$ cat src/rtl/dd_n_way.sv
// dd_n_way: radix demultiplexer stage of the partitioned hash join.
// NUM_IN independent input streams are routed to 2**RADIX_BITS outputs by a
// field of the hash digest. Each output owns a round-robin arbiter and a small
// FIFO, so a stalled output only ever blocks the inputs that target it.
module dd_n_way #(
   parameter int unsigned INPUT_SIZE   = 64,
   parameter int unsigned TAG_WIDTH    = 32,
   parameter int unsigned NUM_IN       = 2,
   parameter int unsigned RADIX_BITS   = 1,
   parameter int unsigned DECISION_LSB = 0,
   parameter int unsigned FIFO_DEPTH   = 4
) (
   input  logic                                               clk,
   input  logic                                               resetn,
   input  logic [NUM_IN*INPUT_SIZE-1:0]                       in_data,
   input  logic [NUM_IN*TAG_WIDTH-1:0]                        in_tag,
   input  logic [NUM_IN-1:0]                                  in_valid,
   output logic [NUM_IN-1:0]                                  in_ready,
   output logic [(2**RADIX_BITS)*INPUT_SIZE-1:0]              out_data,
   output logic [(2**RADIX_BITS)*TAG_WIDTH-1:0]               out_tag,
   output logic [(2**RADIX_BITS)-1:0]                         out_valid,
   input  logic [(2**RADIX_BITS)-1:0]                         out_ready,
   output logic [(2**RADIX_BITS)*$clog2(FIFO_DEPTH+1)-1:0]    out_count
);

   localparam int unsigned NUM_OUT = 2 ** RADIX_BITS;
   localparam int unsigned CNT_W   = $clog2(FIFO_DEPTH + 1);
   localparam int unsigned PTR_W   = $clog2(FIFO_DEPTH);
   localparam int unsigned SEL_W   = (NUM_IN > 1) ? $clog2(NUM_IN) : 1;

   // Per-output FIFO storage and bookkeeping
   logic [INPUT_SIZE-1:0] r_mem_data [NUM_OUT][FIFO_DEPTH];
   logic [TAG_WIDTH-1:0]  r_mem_tag  [NUM_OUT][FIFO_DEPTH];
   logic [PTR_W-1:0]      r_wptr     [NUM_OUT];
   logic [PTR_W-1:0]      r_rptr     [NUM_OUT];
   logic [CNT_W-1:0]      r_count    [NUM_OUT];
   // Round-robin pointer per output: the input index searched first
   logic [SEL_W-1:0]      r_rr       [NUM_OUT];

   logic [RADIX_BITS-1:0] w_dest      [NUM_IN];
   logic [SEL_W-1:0]      w_win       [NUM_OUT];
   logic [SEL_W-1:0]      w_rr_next   [NUM_OUT];
   logic [INPUT_SIZE-1:0] w_push_data [NUM_OUT];
   logic [TAG_WIDTH-1:0]  w_push_tag  [NUM_OUT];
   logic [NUM_IN-1:0]     w_grant;
   logic [NUM_OUT-1:0]    w_push;
   logic [NUM_OUT-1:0]    w_pop;
   logic [NUM_OUT-1:0]    w_full;
   logic [NUM_OUT-1:0]    w_nonempty;

   // Extract the destination field of every input tuple
   always_comb begin
      for (int unsigned i = 0; i < NUM_IN; i++) begin
         w_dest[i] = in_data[i*INPUT_SIZE + DECISION_LSB +: RADIX_BITS];
      end
   end

   // FIFO status flags; readiness looks at the full flag only, never at a pop
   always_comb begin
      for (int unsigned j = 0; j < NUM_OUT; j++) begin
         w_full[j]     = (r_count[j] == CNT_W'(FIFO_DEPTH));
         w_nonempty[j] = (r_count[j] != '0);
         w_pop[j]      = w_nonempty[j] & out_ready[j];
      end
   end

   // Per-output round-robin arbitration over the inputs that target it
   always_comb begin
      int unsigned idx;
      idx     = 0;
      w_grant = '0;
      w_push  = '0;
      for (int unsigned j = 0; j < NUM_OUT; j++) begin
         w_win[j]     = '0;
         w_rr_next[j] = r_rr[j];
      end
      for (int unsigned j = 0; j < NUM_OUT; j++) begin
         for (int unsigned k = 0; k < NUM_IN; k++) begin
            idx = 32'(r_rr[j]) + k;
            if (idx >= NUM_IN) begin
               idx = idx - NUM_IN;
            end
            if (!w_full[j] && !w_push[j] && in_valid[idx] &&
                (w_dest[idx] == RADIX_BITS'(j))) begin
               w_push[j]    = 1'b1;
               w_win[j]     = SEL_W'(idx);
               w_grant[idx] = 1'b1;
               w_rr_next[j] = (idx == NUM_IN - 1) ? '0 : SEL_W'(idx + 1);
            end
         end
      end
   end

   // Select the winning tuple for each output's push port
   always_comb begin
      for (int unsigned j = 0; j < NUM_OUT; j++) begin
         w_push_data[j] = in_data[32'(w_win[j])*INPUT_SIZE +: INPUT_SIZE];
         w_push_tag[j]  = in_tag[32'(w_win[j])*TAG_WIDTH +: TAG_WIDTH];
      end
   end

   // Handshake back to the inputs; held low while reset is asserted
   always_comb begin
      in_ready = resetn ? '0 : w_grant;
   end

   // FIFO payload storage; contents need no reset because the head is gated by valid
   always_ff @(posedge clk) begin
      for (int unsigned j = 0; j < NUM_OUT; j++) begin
         if (!resetn && w_push[j]) begin
            r_mem_data[j][r_wptr[j]] <= w_push_data[j];
            r_mem_tag[j][r_wptr[j]]  <= w_push_tag[j];
         end
      end
   end

   // FIFO pointers, occupancy and arbiter pointers
   always_ff @(posedge clk) begin
      for (int unsigned j = 0; j < NUM_OUT; j++) begin
         if (resetn) begin
            r_wptr[j]  <= '0;
            r_rptr[j]  <= '0;
            r_count[j] <= '0;
            r_rr[j]    <= '0;
         end else begin
            if (w_push[j]) begin
               r_wptr[j] <= r_wptr[j] + PTR_W'(1);
            end
            if (w_pop[j]) begin
               r_rptr[j] <= r_rptr[j] + PTR_W'(1);
            end
            case ({w_push[j], w_pop[j]})
               2'b10:   r_count[j] <= r_count[j] + CNT_W'(1);
               2'b01:   r_count[j] <= r_count[j] - CNT_W'(1);
               default: r_count[j] <= r_count[j];
            endcase
            r_rr[j] <= w_rr_next[j];
         end
      end
   end

   // Present FIFO heads; data and tag read as zero while the FIFO is empty
   always_comb begin
      for (int unsigned j = 0; j < NUM_OUT; j++) begin
         out_valid[j]                          = w_nonempty[j];
         out_data[j*INPUT_SIZE +: INPUT_SIZE]  = w_nonempty[j] ? r_mem_data[j][r_rptr[j]] : '0;
         out_tag[j*TAG_WIDTH +: TAG_WIDTH]     = w_nonempty[j] ? r_mem_tag[j][r_rptr[j]] : '0;
         out_count[j*CNT_W +: CNT_W]           = r_count[j];
      end
   end

endmodule

$ cat config.mk
export PLATFORM = asap7
export DESIGN_NAME = dd_n_way
export DESIGN_NICKNAME = d
export VERILOG_FILES = /design/src/rtl/dd_n_way.sv
export SDC_FILE = /design/constraint.sdc
export NUM_CORES = 1
export LEC_CHECK = 0
export BUFFER_PORTS_ARGS = -buffer_cell BUFx3_ASAP7_75t_R
export CORE_MARGIN = 0.5
export CORE_UTILIZATION = 55
export CORNER = TC
export DETAILED_ROUTE_END_ITERATION = 6
export GPL_ROUTABILITY_DRIVEN = 0
export MAX_ROUTING_LAYER = M5
export PLACE_DENSITY_LB_ADDON = 0.3
export SYNTH_ARGS = -nofsm -noshare
export SYNTH_HDL_FRONTEND = slang
export SYNTH_SLANG_ARGS = --single-unit
$ cat constraint.sdc
# times in ps, capacitances in fF
create_clock -name clk -period 282 [get_ports clk]
set_clock_uncertainty 15 [all_clocks]
set_input_delay 56.4 -clock clk [delete_from_list [all_inputs] [get_ports clk]]
set_output_delay 56.4 -clock clk [all_outputs]
set_load 10 [all_outputs]
Word level (Yosys, flattened, before mapping)
Memory sizes are Yosys's and may differ from the RTL's.
Cells that the tools add are included.
{ "op_classes": {"add_sub_neg": 18, "n_bitwise": 27, "n_shift": 4, "n_reduce_logical": 27, "n_mux": 128, "eq_ne": 10, "order_cmp": 22} }
{ "ops": {"columns": ["op", "n"], "rows": [
  ["$mux W256", 2],
  ["$mux W64", 8],
  ["$mux W32", 12],
  ["$bmux W64 S2", 2],
  ["$demux W64 S2", 2],
  ["$mux W128", 2],
  ["$shiftx A128 B8 Y64", 2],
  ["$ge A33 B2 Y1 const B", 4],
  ["$not A32 Y33", 4],
  ["$bmux W32 S2", 2],
  ["$demux W32 S2", 2],
  ["$eq A32 B1 Y1 const B", 4],
  ["$ge A32 B1 Y1 const B", 4],
  ["$lt A32 B2 Y1 const B", 4],
  ["$shiftx A64 B7 Y32", 2],
  ["$mux W1", 77],
  ["$logic_and A1 B1 Y1", 18],
  ["$mux W2", 9],
  ["$mux W3", 6],
  ["$ge A3 B3 Y1 const B", 4],
  ["$not A2 Y3", 4],
  ["$or A1 B1 Y1", 12],
  ["$add A2 B1 Y2 const B", 4],
  ["$add A3 B1 Y3 const B", 2],
  ["other kinds (18)", 44]
]} }
{ "word_totals": {"in_bits": 198, "memories": 6, "regBits": 0, "mem_bits_rw": 784, "word_cells": 242, "out_inout_bits": 202} }
{ "memory_table": {"columns": ["name", "depth", "width", "rd", "rd_ports_with_merged_regs", "wr", "line", "rtl"], "rows": [
  ["r_mem_data", 2, 256, 2, 0, 2, "32", "logic [INPUT_SIZE-1:0] r_mem_data [NUM_OUT][FIFO_DEPTH];"],
  ["r_mem_tag", 2, 128, 2, 0, 2, "33", "logic [TAG_WIDTH-1:0] r_mem_tag [NUM_OUT][FIFO_DEPTH];"],
  ["r_count", 2, 3, 2, 0, 2, "36", "logic [CNT_W-1:0] r_count [NUM_OUT];"],
  ["r_rptr", 2, 2, 2, 0, 2, "35", "logic [PTR_W-1:0] r_rptr [NUM_OUT];"],
  ["r_wptr", 2, 2, 2, 0, 2, "34", "logic [PTR_W-1:0] r_wptr [NUM_OUT];"],
  ["r_rr", 2, 1, 2, 0, 2, "38", "logic [SEL_W-1:0] r_rr [NUM_OUT];"]
]} }

Depth between registers and ports, before layout
Gate-level depths: netlist of run 1.
{ "logic_depth": {"depth_word": 21, "ltp_mapped": 9, "ltp_nobuf": 4} }

Worst setup path after synthesis of run 1
Ideal clock, no wire load.
{ "synth_path": {"path_kind": "reg-to-reg", "startpoint": "memory r_count[0][1] (netlist name)", "endpoint": "memory r_mem_data[0][111] (netlist name)", "slack_ps": -58.2, "t_arrival_ps": 305.4, "t_required_ps": 247.2, "setup_ps": 19.8, "period_less_slack_ps": 340.2, "n_path_buf": 2, "path_stages_with_launch": 7, "cell_sequence": "DFFHQNx1 -> INVx1 -> OA33x2 -> BUFx4f -> BUFx3 -> AND4x1 -> OA31x2"} }
{ "synth_lines": {"columns": ["item", "line"], "rows": [
  ["start, declared", "36"],
  ["end, declared", "32"]
]} }

==> run metrics, run 1 <==
Ys Warns 1; number of port buffers 399; Worst Min Path Start in_data[78]; first-pass GRT wire length 28.5 mm; drt drc 0; Tmin final 445 ps; Lkg Pwr 760 nW; fin nets 5,899; Tcrit/Tclk final 158%; Max Buffers Root-to-Sink 3; final std cells w/o fill a little over 6,000; clock root buffer BUFx8; largest net degree at the start of global routing 69; critical path class flop to output pin; most frequent cells in the layout 778 x DFFHQNx1, 766 x OA21x2, 685 x INVx1, 415 x NAND2x1, 391 x BUFx6f; Clk pin slew, worst setup/hold paths 20 ps; Detail Route Antenna Nets 0; placed insts 5,564; max-slew violation count 0; failing checks setup timing; Endpoint, Worst Hold r_mem_data[0][206]$_DFFE_PP_; Crit path required time 211 ps; final hold viol count 0; CTS tree built; Clock Latency Late Sink 109 ps; fin area 828 sq um; antenna cell count 0; Worst EP arrival approximately 370 ps; Starting Density 55.5%; outcome complete, but fails checks; most common cell after layout, fill and taps aside DFFHQNx1; path category of the worst min-delay check primary input to flop; RSZ-0062 raised after global routing yes; Vias 53,300; cells along the critical path BUFx12f, BUFx6f, BUFx12f, BUFx12f, NAND2x2, OA211x2, OA21x2, BUFx6f; htree depth 2; syn_nets 5,181; Iter 0 DRT Violations 1,123; pwr dens 18,600 nW/um^2; die area 1340 sq um; Max Clock Freq 2250 MHz; Total Routing Usage GR around 22%; PnR worst setup slack -163 ps; Area growth syn-to-layout 18.5%; CP most frequent cell BUFx12f; core area between 1000 and 1500 sq um; Avg Cell Area, Syn between 0.1 and 0.15 sq um; vias in the first global route 46,700; Slew headroom 36.3%; actual slew at the worst max-slew pin 204 ps; routed len/inst between 3 and 4 microns; DR vias/cell 8.80; Synth Register Bits 784; total grt overflow 0; Hold Crit Depth 4; Sinks on Clock Net slightly below 800; share of post-route cells with drive strength above 1 about 58%; drt pass-1 iters 4; internal reg-to-reg setup slack -83 ps; cell count after synthesis approximately 5,000; slowest CP cell DFFHQNx3; Critical Path End Type output pin; hold_ws slightly above 6 ps; Post-Route WL 20.1 mm; final setup vio count 973; IO Pins 400; Detail Placement HPWL 13.4 mm; Cell variety after synth 41; Setup crit start kind flop; peak supply drop 9.00 mV; worst-path maximum fanout 9; cell area after synthesis about 700 sq um; dpl cell area 750 sq um; R2R Path Start r_count[1][2]$_SDFFCE_PN0P_; Die H 36.6 microns; peak per-stage delay on the critical path approximately 74 ps; CTS Buf Count 44; die width 36.6 microns; RR Endpoint r_mem_tag[0][130]$_DFFE_PP_; Max Cap Viol 0; worst r2r path cells 5; # rows 131; sequential cell area fraction in the yosys report 32.7%
## critical path: cells and delay by family, from the launching register on
family	cells	cell delay, ps
AO/OA/AOI/OAI	2	53
buffers and inverters	5	116
flip-flops	1	74
AND/OR/NAND/NOR	1	10
## sequential cells by signal (all words and copies together), names as in the netlist
name and cells:
r_mem_data 512, r_mem_tag 256, r_count 6, r_rptr 4
r_wptr 4, r_rr 2
## cell usage after synthesis (all sizes together)
cell | instances | area [sq um]
AND2 | 15 | 1.43
AND3 | 16 | 1.40
AND4 | 97 | 9.90
AO21 | 293 | 25.6
AO211 | 2 | 0.467
AO22 | 97 | 12.8
AO221 | 4 | 0.583
AO31 | 381 | 88.9
AO32 | 1 | 0.117
AOI21 | 7 | 0.816
AOI211 | 1 | 0.175
AOI22 | 1 | 0.146
AOI221 | 1 | 0.204
BUF | 539 | 44.3
DFFHQN | 784 | 229
INV | 692 | 30.4
NAND2 | 492 | 43.2
NAND3 | 2 | 0.321
NOR2 | 3 | 0.262
NOR3 | 2 | 0.321
OA21 | 766 | 78.2
OA211 | 386 | 45.0
OA31 | 380 | 83.1
OA33 | 1 | 0.146
OAI21 | 3 | 0.350
OR2 | 3 | 0.262
OR3 | 3 | 0.262
OR4 | 3 | 0.306
OR5 | 4 | 0.467
XNOR2 | 3 | 0.481
XOR2 | 1 | 0.160
## area by class of cell
cell class	instances	area [sq um]
Sequential cell	784	229
Clock buffer	73	19.1
Inverter	692	30.5
Tap cell	328	9.56
Timing Repair Buffer	1211	139
Clock inverter	7	1.30
Multi-Input combinational cell	2968	400
Fill cell	5679	431
## metal layers
metal | vias to the layer above | GRT usage [%] | wire length [microns]
M1 | 19000 | - | -
M2 | 29400 | 40.2 | 7050
M3 | 4312 | 33.2 | 9360
M4 | 587 | 6.10 | 2920
M5 | 0 | 4.11 | 738
M6 | 0 | - | 0
M7 | - | - | 0
## logic make-up (layout without fill, tap and decap cells)
kind of cell | count (synthesis) | count (layout) | share of synthesized area, %
AO/OA/AOI/OAI | 2324 | 2324 | 48.2
buffers and inverters | 1231 | 1983 | 10.7
flip-flops | 784 | 784 | 32.7
AND/OR/NAND/NOR | 640 | 640 | 8.31
XOR/XNOR | 4 | 4 | 0.0918
## worst max path at each step
stage	start	cells past startpoint	slack (ps)	endpoint
after CTS	r_rptr[1][0]$_SDFFCE_PN0P_	6	-164	out_data[91]
after global routing	r_rptr[1][0]$_SDFFCE_PN0P_	7	-174	out_data[70]
after floorplan	r_count[0][1]$_DFFE_PP_	6	-40	in_ready[1]
final	r_rptr[0][0]$_SDFFCE_PN0P_	8	-163	out_data[27]
after global placement	r_rptr[1][0]$_SDFFCE_PN0P_	6	-55	out_tag[53]
after detailed placement	r_rptr[1][0]$_SDFFCE_PN0P_	6	-63	out_tag[60]
## power by group
group          switching (mW)  internal (mW)  total (mW)
Sequential              0.631           5.38        6.01
Combinational            2.98           3.72        6.70
Clock                    1.24           1.43        2.67
Total                    4.85           10.5        15.4
## what timing repair did
action,in CTS,in global routing
pin swaps,24,69
setup buffers,12,12
gates resized for setup,425,190
endpoints found under the setup margin,973,977
endpoints found under the hold margin,735,3
cloned,21,15
hold buffers,363,1
## metrics by stage
step / setup slack, ps / setup TNS, ps / util, % / total power [mW]
6_report: -163 / -57356 / 65.8 / 15.4
5_1_grt: -174 / -59108 / 65.8 / 15.7
4_1_cts: -164 / -47223 / 64.9 / 15.2
3_5_place_dp: -63.0 / -26392 / 59.6 / 12.2
3_3_place_gp: -54.6 / -26030 / 59.6 / 12.2
2_1_floorplan: -39.9 / -24268 / - / 11.3
No activity file was read; power rests on OpenSTA's default activity.
==> run 2: changes to the inputs <==
--- a/config.mk
+++ b/config.mk
@@ -11,7 +11,6 @@
 export CORNER = TC
 export DETAILED_ROUTE_END_ITERATION = 6
 export GPL_ROUTABILITY_DRIVEN = 0
-export MAX_ROUTING_LAYER = M5
 export PLACE_DENSITY_LB_ADDON = 0.3
 export SYNTH_ARGS = -nofsm -noshare
 export SYNTH_HDL_FRONTEND = slang
==> run 2 against run 1 <==
Net effect: the flow still finishes with violations (setup timing); total power down 2.1%; routed wire length down 1.3%; first-iteration DRC count down 11%; worst hold slack better by 2.2 ps.
==> run metrics, run 2 (synthesis results as in run 1) <==
Clk pin slew, worst setup/hold paths 21 ps (about the same); first-pass GRT wire length 28.2 mm (-1.0%); peak supply drop 8.47 mV (-5.9%); Detail Placement HPWL 13.4 mm (-0.37%); placed insts 5,573 (+0.16%); outcome complete, but fails checks; Worst EP arrival 392 ps (+19 ps); antenna cell count 0 (unchanged); number of port buffers 399 (unchanged); htree depth 2 (unchanged); DR vias/cell 8.87 (+0.80%); RSZ-0062 raised after global routing yes; Die H 36.6 microns (unchanged); Vias 53,400 (+0.049%); Max Clock Freq 2160 MHz (-4.0%); Total Routing Usage GR 16.9% (-5.3 points); pwr dens 18,500 nW/um^2 (-0.20%); max FFs per register 512 (unchanged); die width 36.6 microns (unchanged); Starting Density 55.5% (unchanged); final setup vio count 974 (+0.10%); vias in the first global route 46,700 (-0.026%); Sinks on Clock Net 784 (unchanged); # rows 131 (unchanged); max-slew violation count 0 (unchanged); final hold viol count 0 (unchanged); Tmin final 464 ps (+18.7 ps); critical path class flop to output pin; Area growth syn-to-layout 16.2%; Max Buffers Root-to-Sink 3 (unchanged); Critical Path End Type output pin; worst-path maximum fanout 42 (+33); final design utilization 64.5% (-1.3 points); Psw 4.76 mW (-1.7%); CTS Buf Count 44 (unchanged); drt drc 0 (unchanged); PnR worst setup slack -182 ps (-18.7 ps); drt pass-1 iters 6 (+2); largest net degree at the start of global routing 65 (-5.8%); combinational power share 43.2% (-0.4 points); Crit path required time 211 ps (about the same); fin nets 5,852 (-0.80%); Clock Latency Late Sink 106 ps (-2 ps); Sequential Power Share 39.7% (+0.6 points); CTS tree built; Post-Route WL 19.8 mm (-1.3%); share of post-route cells with drive strength above 1 56.7% (-1.2 points); Iter 0 DRT Violations 999 (-11%); Max Cap Viol 0 (unchanged); clock share of power 17.1% (-0.3 points); core area 1260 sq um (unchanged); most common cell after layout, fill and taps aside DFFHQNx1; Lkg Pwr 727 nW (-4.3%); final std cells w/o fill 6,018 (-0.74%); failing checks setup timing; die area 1340 sq um (unchanged); path category of the worst min-delay check primary input to flop; Slew headroom 57.3% (+21 points); clock root buffer BUFx8; total grt overflow 0 (unchanged); Sw Ratio 31.7% (+0.14 points); most frequent cells in the layout 778 x DFFHQNx1, 766 x OA21x2, 685 x INVx1, 467 x NAND2x1, 444 x BUFx3; actual slew at the worst max-slew pin 137 ps (-67.4 ps); internal power 10.3 mW (-2.3%); Tcrit/Tclk final 165% (+6.6 points); routed len/inst 3.29 microns (-0.55%); Setup crit start kind flop; Detail Route Antenna Nets 0 (unchanged); IO Pins 400 (unchanged)
## run 2: power groups by stage
stage | logic (mW) | clock network (mW) | registers (mW)
6_report | 6.50 | 2.58 | 5.98
4_1_cts | 6.38 | 2.57 | 5.97
5_1_grt | 6.71 | 2.67 | 6.02
3_5_place_dp | 6.15 | 0 | 6.08
3_3_place_gp | 6.10 | 0 | 6.07
2_1_floorplan | 5.25 | 0 | 6.01
## run 2: path summary, 6_finish.rpt
path / start / slack (ps) / depth (start not counted) / endpoint
max reg2reg: r_count[1][1]$_SDFFCE_PN0P_ / -63 / 5 / r_mem_tag[0][156]$_DFFE_PP_
min reg2reg: r_mem_data[0][256]$_DFFE_PP_ / 37 / 1 / r_mem_data[0][256]$_DFFE_PP_
max: r_rptr[1][0]$_SDFFCE_PN0P_ / -182 / 6 / out_tag[54]
min: in_tag[36] / 8 / 4 / r_mem_tag[0][36]$_DFFE_PP_
## run 2: area by class of cell
class | count | area, sq um
Fill cell | 5841 | 447
Multi-Input combinational cell | 2968 | 397
Sequential cell | 784 | 229
Timing Repair Buffer | 1164 | 127
Inverter | 692 | 30.5
Clock buffer | 71 | 18.0
Tap cell | 328 | 9.56
Clock inverter | 11 | 1.30
## run 2: critical path, cell delays in order (launching register included)
cell,delay [ps]
DFFHQNx3,83
BUFx12f,31
BUFx12f,24
NAND2x1,32
OA211x2,31
OA21x2,22
BUFx4f,26
## run 2: routing by layer
layer,track usage (%),routed length [microns],vias up
M7,0.0246,3,-
M3,33.1,9220,4352
M4,5.88,2910,626
M1,-,-,18900
M5,3.55,675,10
M6,0.112,15,4
M2,40.0,6990,29500
## run 2: repair_timing
action | in CTS | in global routing
setup buffers | 11 | 1
pin swaps | 4 | 26
endpoints found under the hold margin | 671 | 8
gates cloned | 10 | 6
gates resized for setup | 194 | 129
setup endpoints to repair | 974 | 975
hold buffers | 333 | 4
## run 2: stage by stage
| step | TNS (ps) | hold WS [ps] | worst slack [ps] | area (sq um) | power (mW) |
|---|---|---|---|---|---|
| floorplan | -24268 | 34.5 | -39.9 | 699 | 11.3 |
| global placement | -30515 | 36.1 | -62.9 | 753 | 12.2 |
| detailed placement | -30666 | 35.8 | -61.7 | 753 | 12.2 |
| CTS | -50836 | 0.0162 | -163 | 805 | 14.9 |
| global route | -62447 | 0.489 | -192 | 812 | 15.4 |
| finish | -55674 | 8.33 | -182 | 812 | 15.1 |
==> run 3: changes to the inputs <==
--- a/config.mk
+++ b/config.mk
@@ -6,6 +6,7 @@
 export NUM_CORES = 1
 export LEC_CHECK = 0
 export BUFFER_PORTS_ARGS = -buffer_cell BUFx3_ASAP7_75t_R
+export CORE_ASPECT_RATIO = 1.4
 export CORE_MARGIN = 0.5
 export CORE_UTILIZATION = 55
 export CORNER = TC
==> run 3 against run 2 <==
Net effect: the flow still finishes with violations (setup timing); die area about the same; global-route usage down 0.31 points; sequential share of layout area about the same; routed wire length down 2.8%; clock power about the same; total power down 0.54%; first-iteration DRC count up 17%; cell count up 0.98%; count of clock-buffer cells in the layout down 4; flip-flop and latch count unchanged.
==> run metrics, run 3 (synthesis results as in run 1) <==
Worst EP arrival 371 ps (-22 ps); internal reg-to-reg setup slack -50 ps (+12 ps); placed insts 5,687 (+2.0%); die area 1340 sq um (about the same); IO Pins 400 (unchanged); final std cells w/o fill 6,077 (+0.98%); worst-path maximum fanout 16 (-62%); pwr dens 18,400 nW/um^2 (-0.54%); Post-Place Worst Slack -39.1 ps (+22.6 ps); sequential cell area 229 sq um (unchanged); Endpoint, Worst Hold r_mem_data[0][59]$_DFFE_PP_; Detail Placement HPWL 13.5 mm (+1.3%); Sequential Power Share 39.8% (about the same); RR Endpoint r_mem_tag[0][185]$_DFFE_PP_; actual slew at the worst max-slew pin 156 ps (+19.1 ps); clock root buffer BUFx8; multi-input combinational cell area 396 sq um (-0.29%); # rows 156 (+19%); first-pass GRT wire length 27.7 mm (-1.8%); DR vias/cell 8.57 (-3.4%); Sinks on Clock Net 784 (unchanged); Post-Route WL 19.2 mm (-2.8%); slowest CP cell DFFHQNx3; drt pass-1 iters 4 (-2); most frequent cells in the layout 778 x DFFHQNx1, 766 x OA21x2, 685 x INVx1, 487 x NAND2x1, 438 x BUFx3; final setup vio count 970 (-0.41%); Detail Route Antenna Nets 0 (unchanged); Slew headroom 51.3% (-6.0 points); Lkg Pwr 727 nW (about the same); Clock Latency Late Sink 104 ps (-2 ps); max FFs per register 512 (unchanged); hold_ws 4.14 ps (-4.19 ps); fin area 812 sq um (about the same); critical path class flop to output pin; share of post-route cells with drive strength above 1 56.3% (-0.38 points); Crit path buffers/inverters 3 (unchanged); outcome complete, but fails checks; largest net degree at the start of global routing 55 (-15%); CTS Buf Count 42 (-4.5%); Crit path required time 211 ps (about the same); Starting Density 55.1% (-0.36 points); Vias 52,100 (-2.4%); Sw Ratio 31.4% (-0.26 points); Clk pin slew, worst setup/hold paths 22 ps (about the same); Total Routing Usage GR 16.6% (-0.31 points); die width 31.1 microns (-15%); antenna cell count 0 (unchanged); drt drc 0 (unchanged); cells along the critical path BUFx12f, BUFx4f, NAND2x1, OA211x2, OA21x2, BUFx3; Worst Min Path Start in_data[59]; most common cell after layout, fill and taps aside DFFHQNx1; internal power 10.3 mW (-0.17%); number of port buffers 399 (unchanged); worst r2r path cells 5 (unchanged); RSZ-0062 raised after global routing yes; Max Buffers Root-to-Sink 3 (unchanged); path category of the worst min-delay check primary input to flop; Tmin final 442 ps (-21.8 ps); CTS tree built; clock share of power 17.1% (about the same); Setup crit start kind flop; Max Clock Freq 2260 MHz (+4.9%); total grt overflow 0 (unchanged); vias in the first global route 46,400 (-0.52%); htree depth 2 (unchanged); Die H 43.2 microns (+18%); peak per-stage delay on the critical path 83 ps (about the same); final hold viol count 0 (unchanged); max-slew violation count 0 (unchanged); fillcell total 5,969 (+2.2%); fin nets 5,851 (-0.017%); core area 1270 sq um (+0.65%); Tcrit/Tclk final 157% (-7.7 points); Crit path max-delay family buffers and inverters; routed len/inst 3.17 microns (-3.8%); R2R Path Start r_count[1][2]$_SDFFCE_PN0P_; Max Cap Viol 0 (unchanged); Iter 0 DRT Violations 1,164 (+17%); combinational power share 43.2% (about the same); peak supply drop 7.02 mV (-17%); final design utilization 64.1% (-0.42 points); Critical Path End Type output pin; Hold Crit Depth 4 (unchanged); failing checks setup timing; dpl cell area 760 sq um (+0.96%); PnR worst setup slack -160 ps (+21.8 ps); Psw 4.70 mW (-1.4%); Area growth syn-to-layout 16.2% (about the same)
## run 3: worst max-delay path by stage
stage	from	endpoint	slack, ps	depth (start not counted)
2_1_floorplan	r_count[0][1]$_DFFE_PP_	in_ready[1]	-40	6
3_3_place_gp	r_rptr[1][0]$_SDFFCE_PN0P_	out_tag[57]	-40	6
3_5_place_dp	r_rptr[1][0]$_SDFFCE_PN0P_	out_tag[57]	-39	6
4_1_cts	r_rptr[1][0]$_SDFFCE_PN0P_	out_data[105]	-153	6
5_1_grt	r_rptr[0][0]$_SDFFCE_PN0P_	out_data[4]	-171	6
6_report	r_rptr[0][0]$_SDFFCE_PN0P_	out_data[3]	-160	6
## run 3: worst reg2reg max path: stages (launching register included)
cell      delay, ps
DFFHQNx3         81
INVx1            20
AO221x2          48
BUFx6f           31
AO22x1           79
OA21x2           40
## run 3: area by class of cell
type / instances / area share, %
inverter: 692 / 3.75
timing repair buffer: 1165 / 15.6
clock inverter: 10 / 0.111
clock buffer: 67 / 2.21
multi-input combinational: 2968 / 48.7
tap: 391 / 1.40
sequential: 784 / 28.2
## run 3: timing repair
item                                   in CTS  in global routing
resized for setup                          80                184
setup buffers                               0                  9
hold buffers                              294                  0
cloned                                      4                  6
pin swaps                                   0                  3
endpoints found under the hold margin     572                  0
setup endpoints to repair                 968                969
## run 3: per-layer routing
metal | GRT usage, % | share of wire, % | wire, microns | vias to the layer above
M7 | 0 | 0 | 0 | -
M5 | 2.65 | 2.2 | 426 | 4
M2 | 39.3 | 35 | 6820 | 28700
M1 | - | - | - | 18900
M3 | 33.6 | 48 | 9240 | 4050
M6 | 0 | 0.021 | 4 | 0
M4 | 5.27 | 14 | 2760 | 400
## run 3: power by group through the flow
| stage | sequential (mW) | combinational, mW | clock, mW |
|---|---|---|---|
| final | 5.95 | 6.46 | 2.56 |
| after global routing | 6.00 | 6.69 | 2.64 |
| after CTS | 5.96 | 6.32 | 2.55 |
| after detailed placement | 6.08 | 6.18 | 0 |
| after global placement | 6.06 | 6.12 | 0 |
| after floorplan | 6.01 | 5.25 | 0 |
## run 3: metrics by stage
stage	setup TNS [ps]	power (mW)
2_1_floorplan	-24268	11.3
6_report	-53225	15.0
3_5_place_dp	-23472	12.3
5_1_grt	-56613	15.3
4_1_cts	-45329	14.8
3_3_place_gp	-22768	12.2
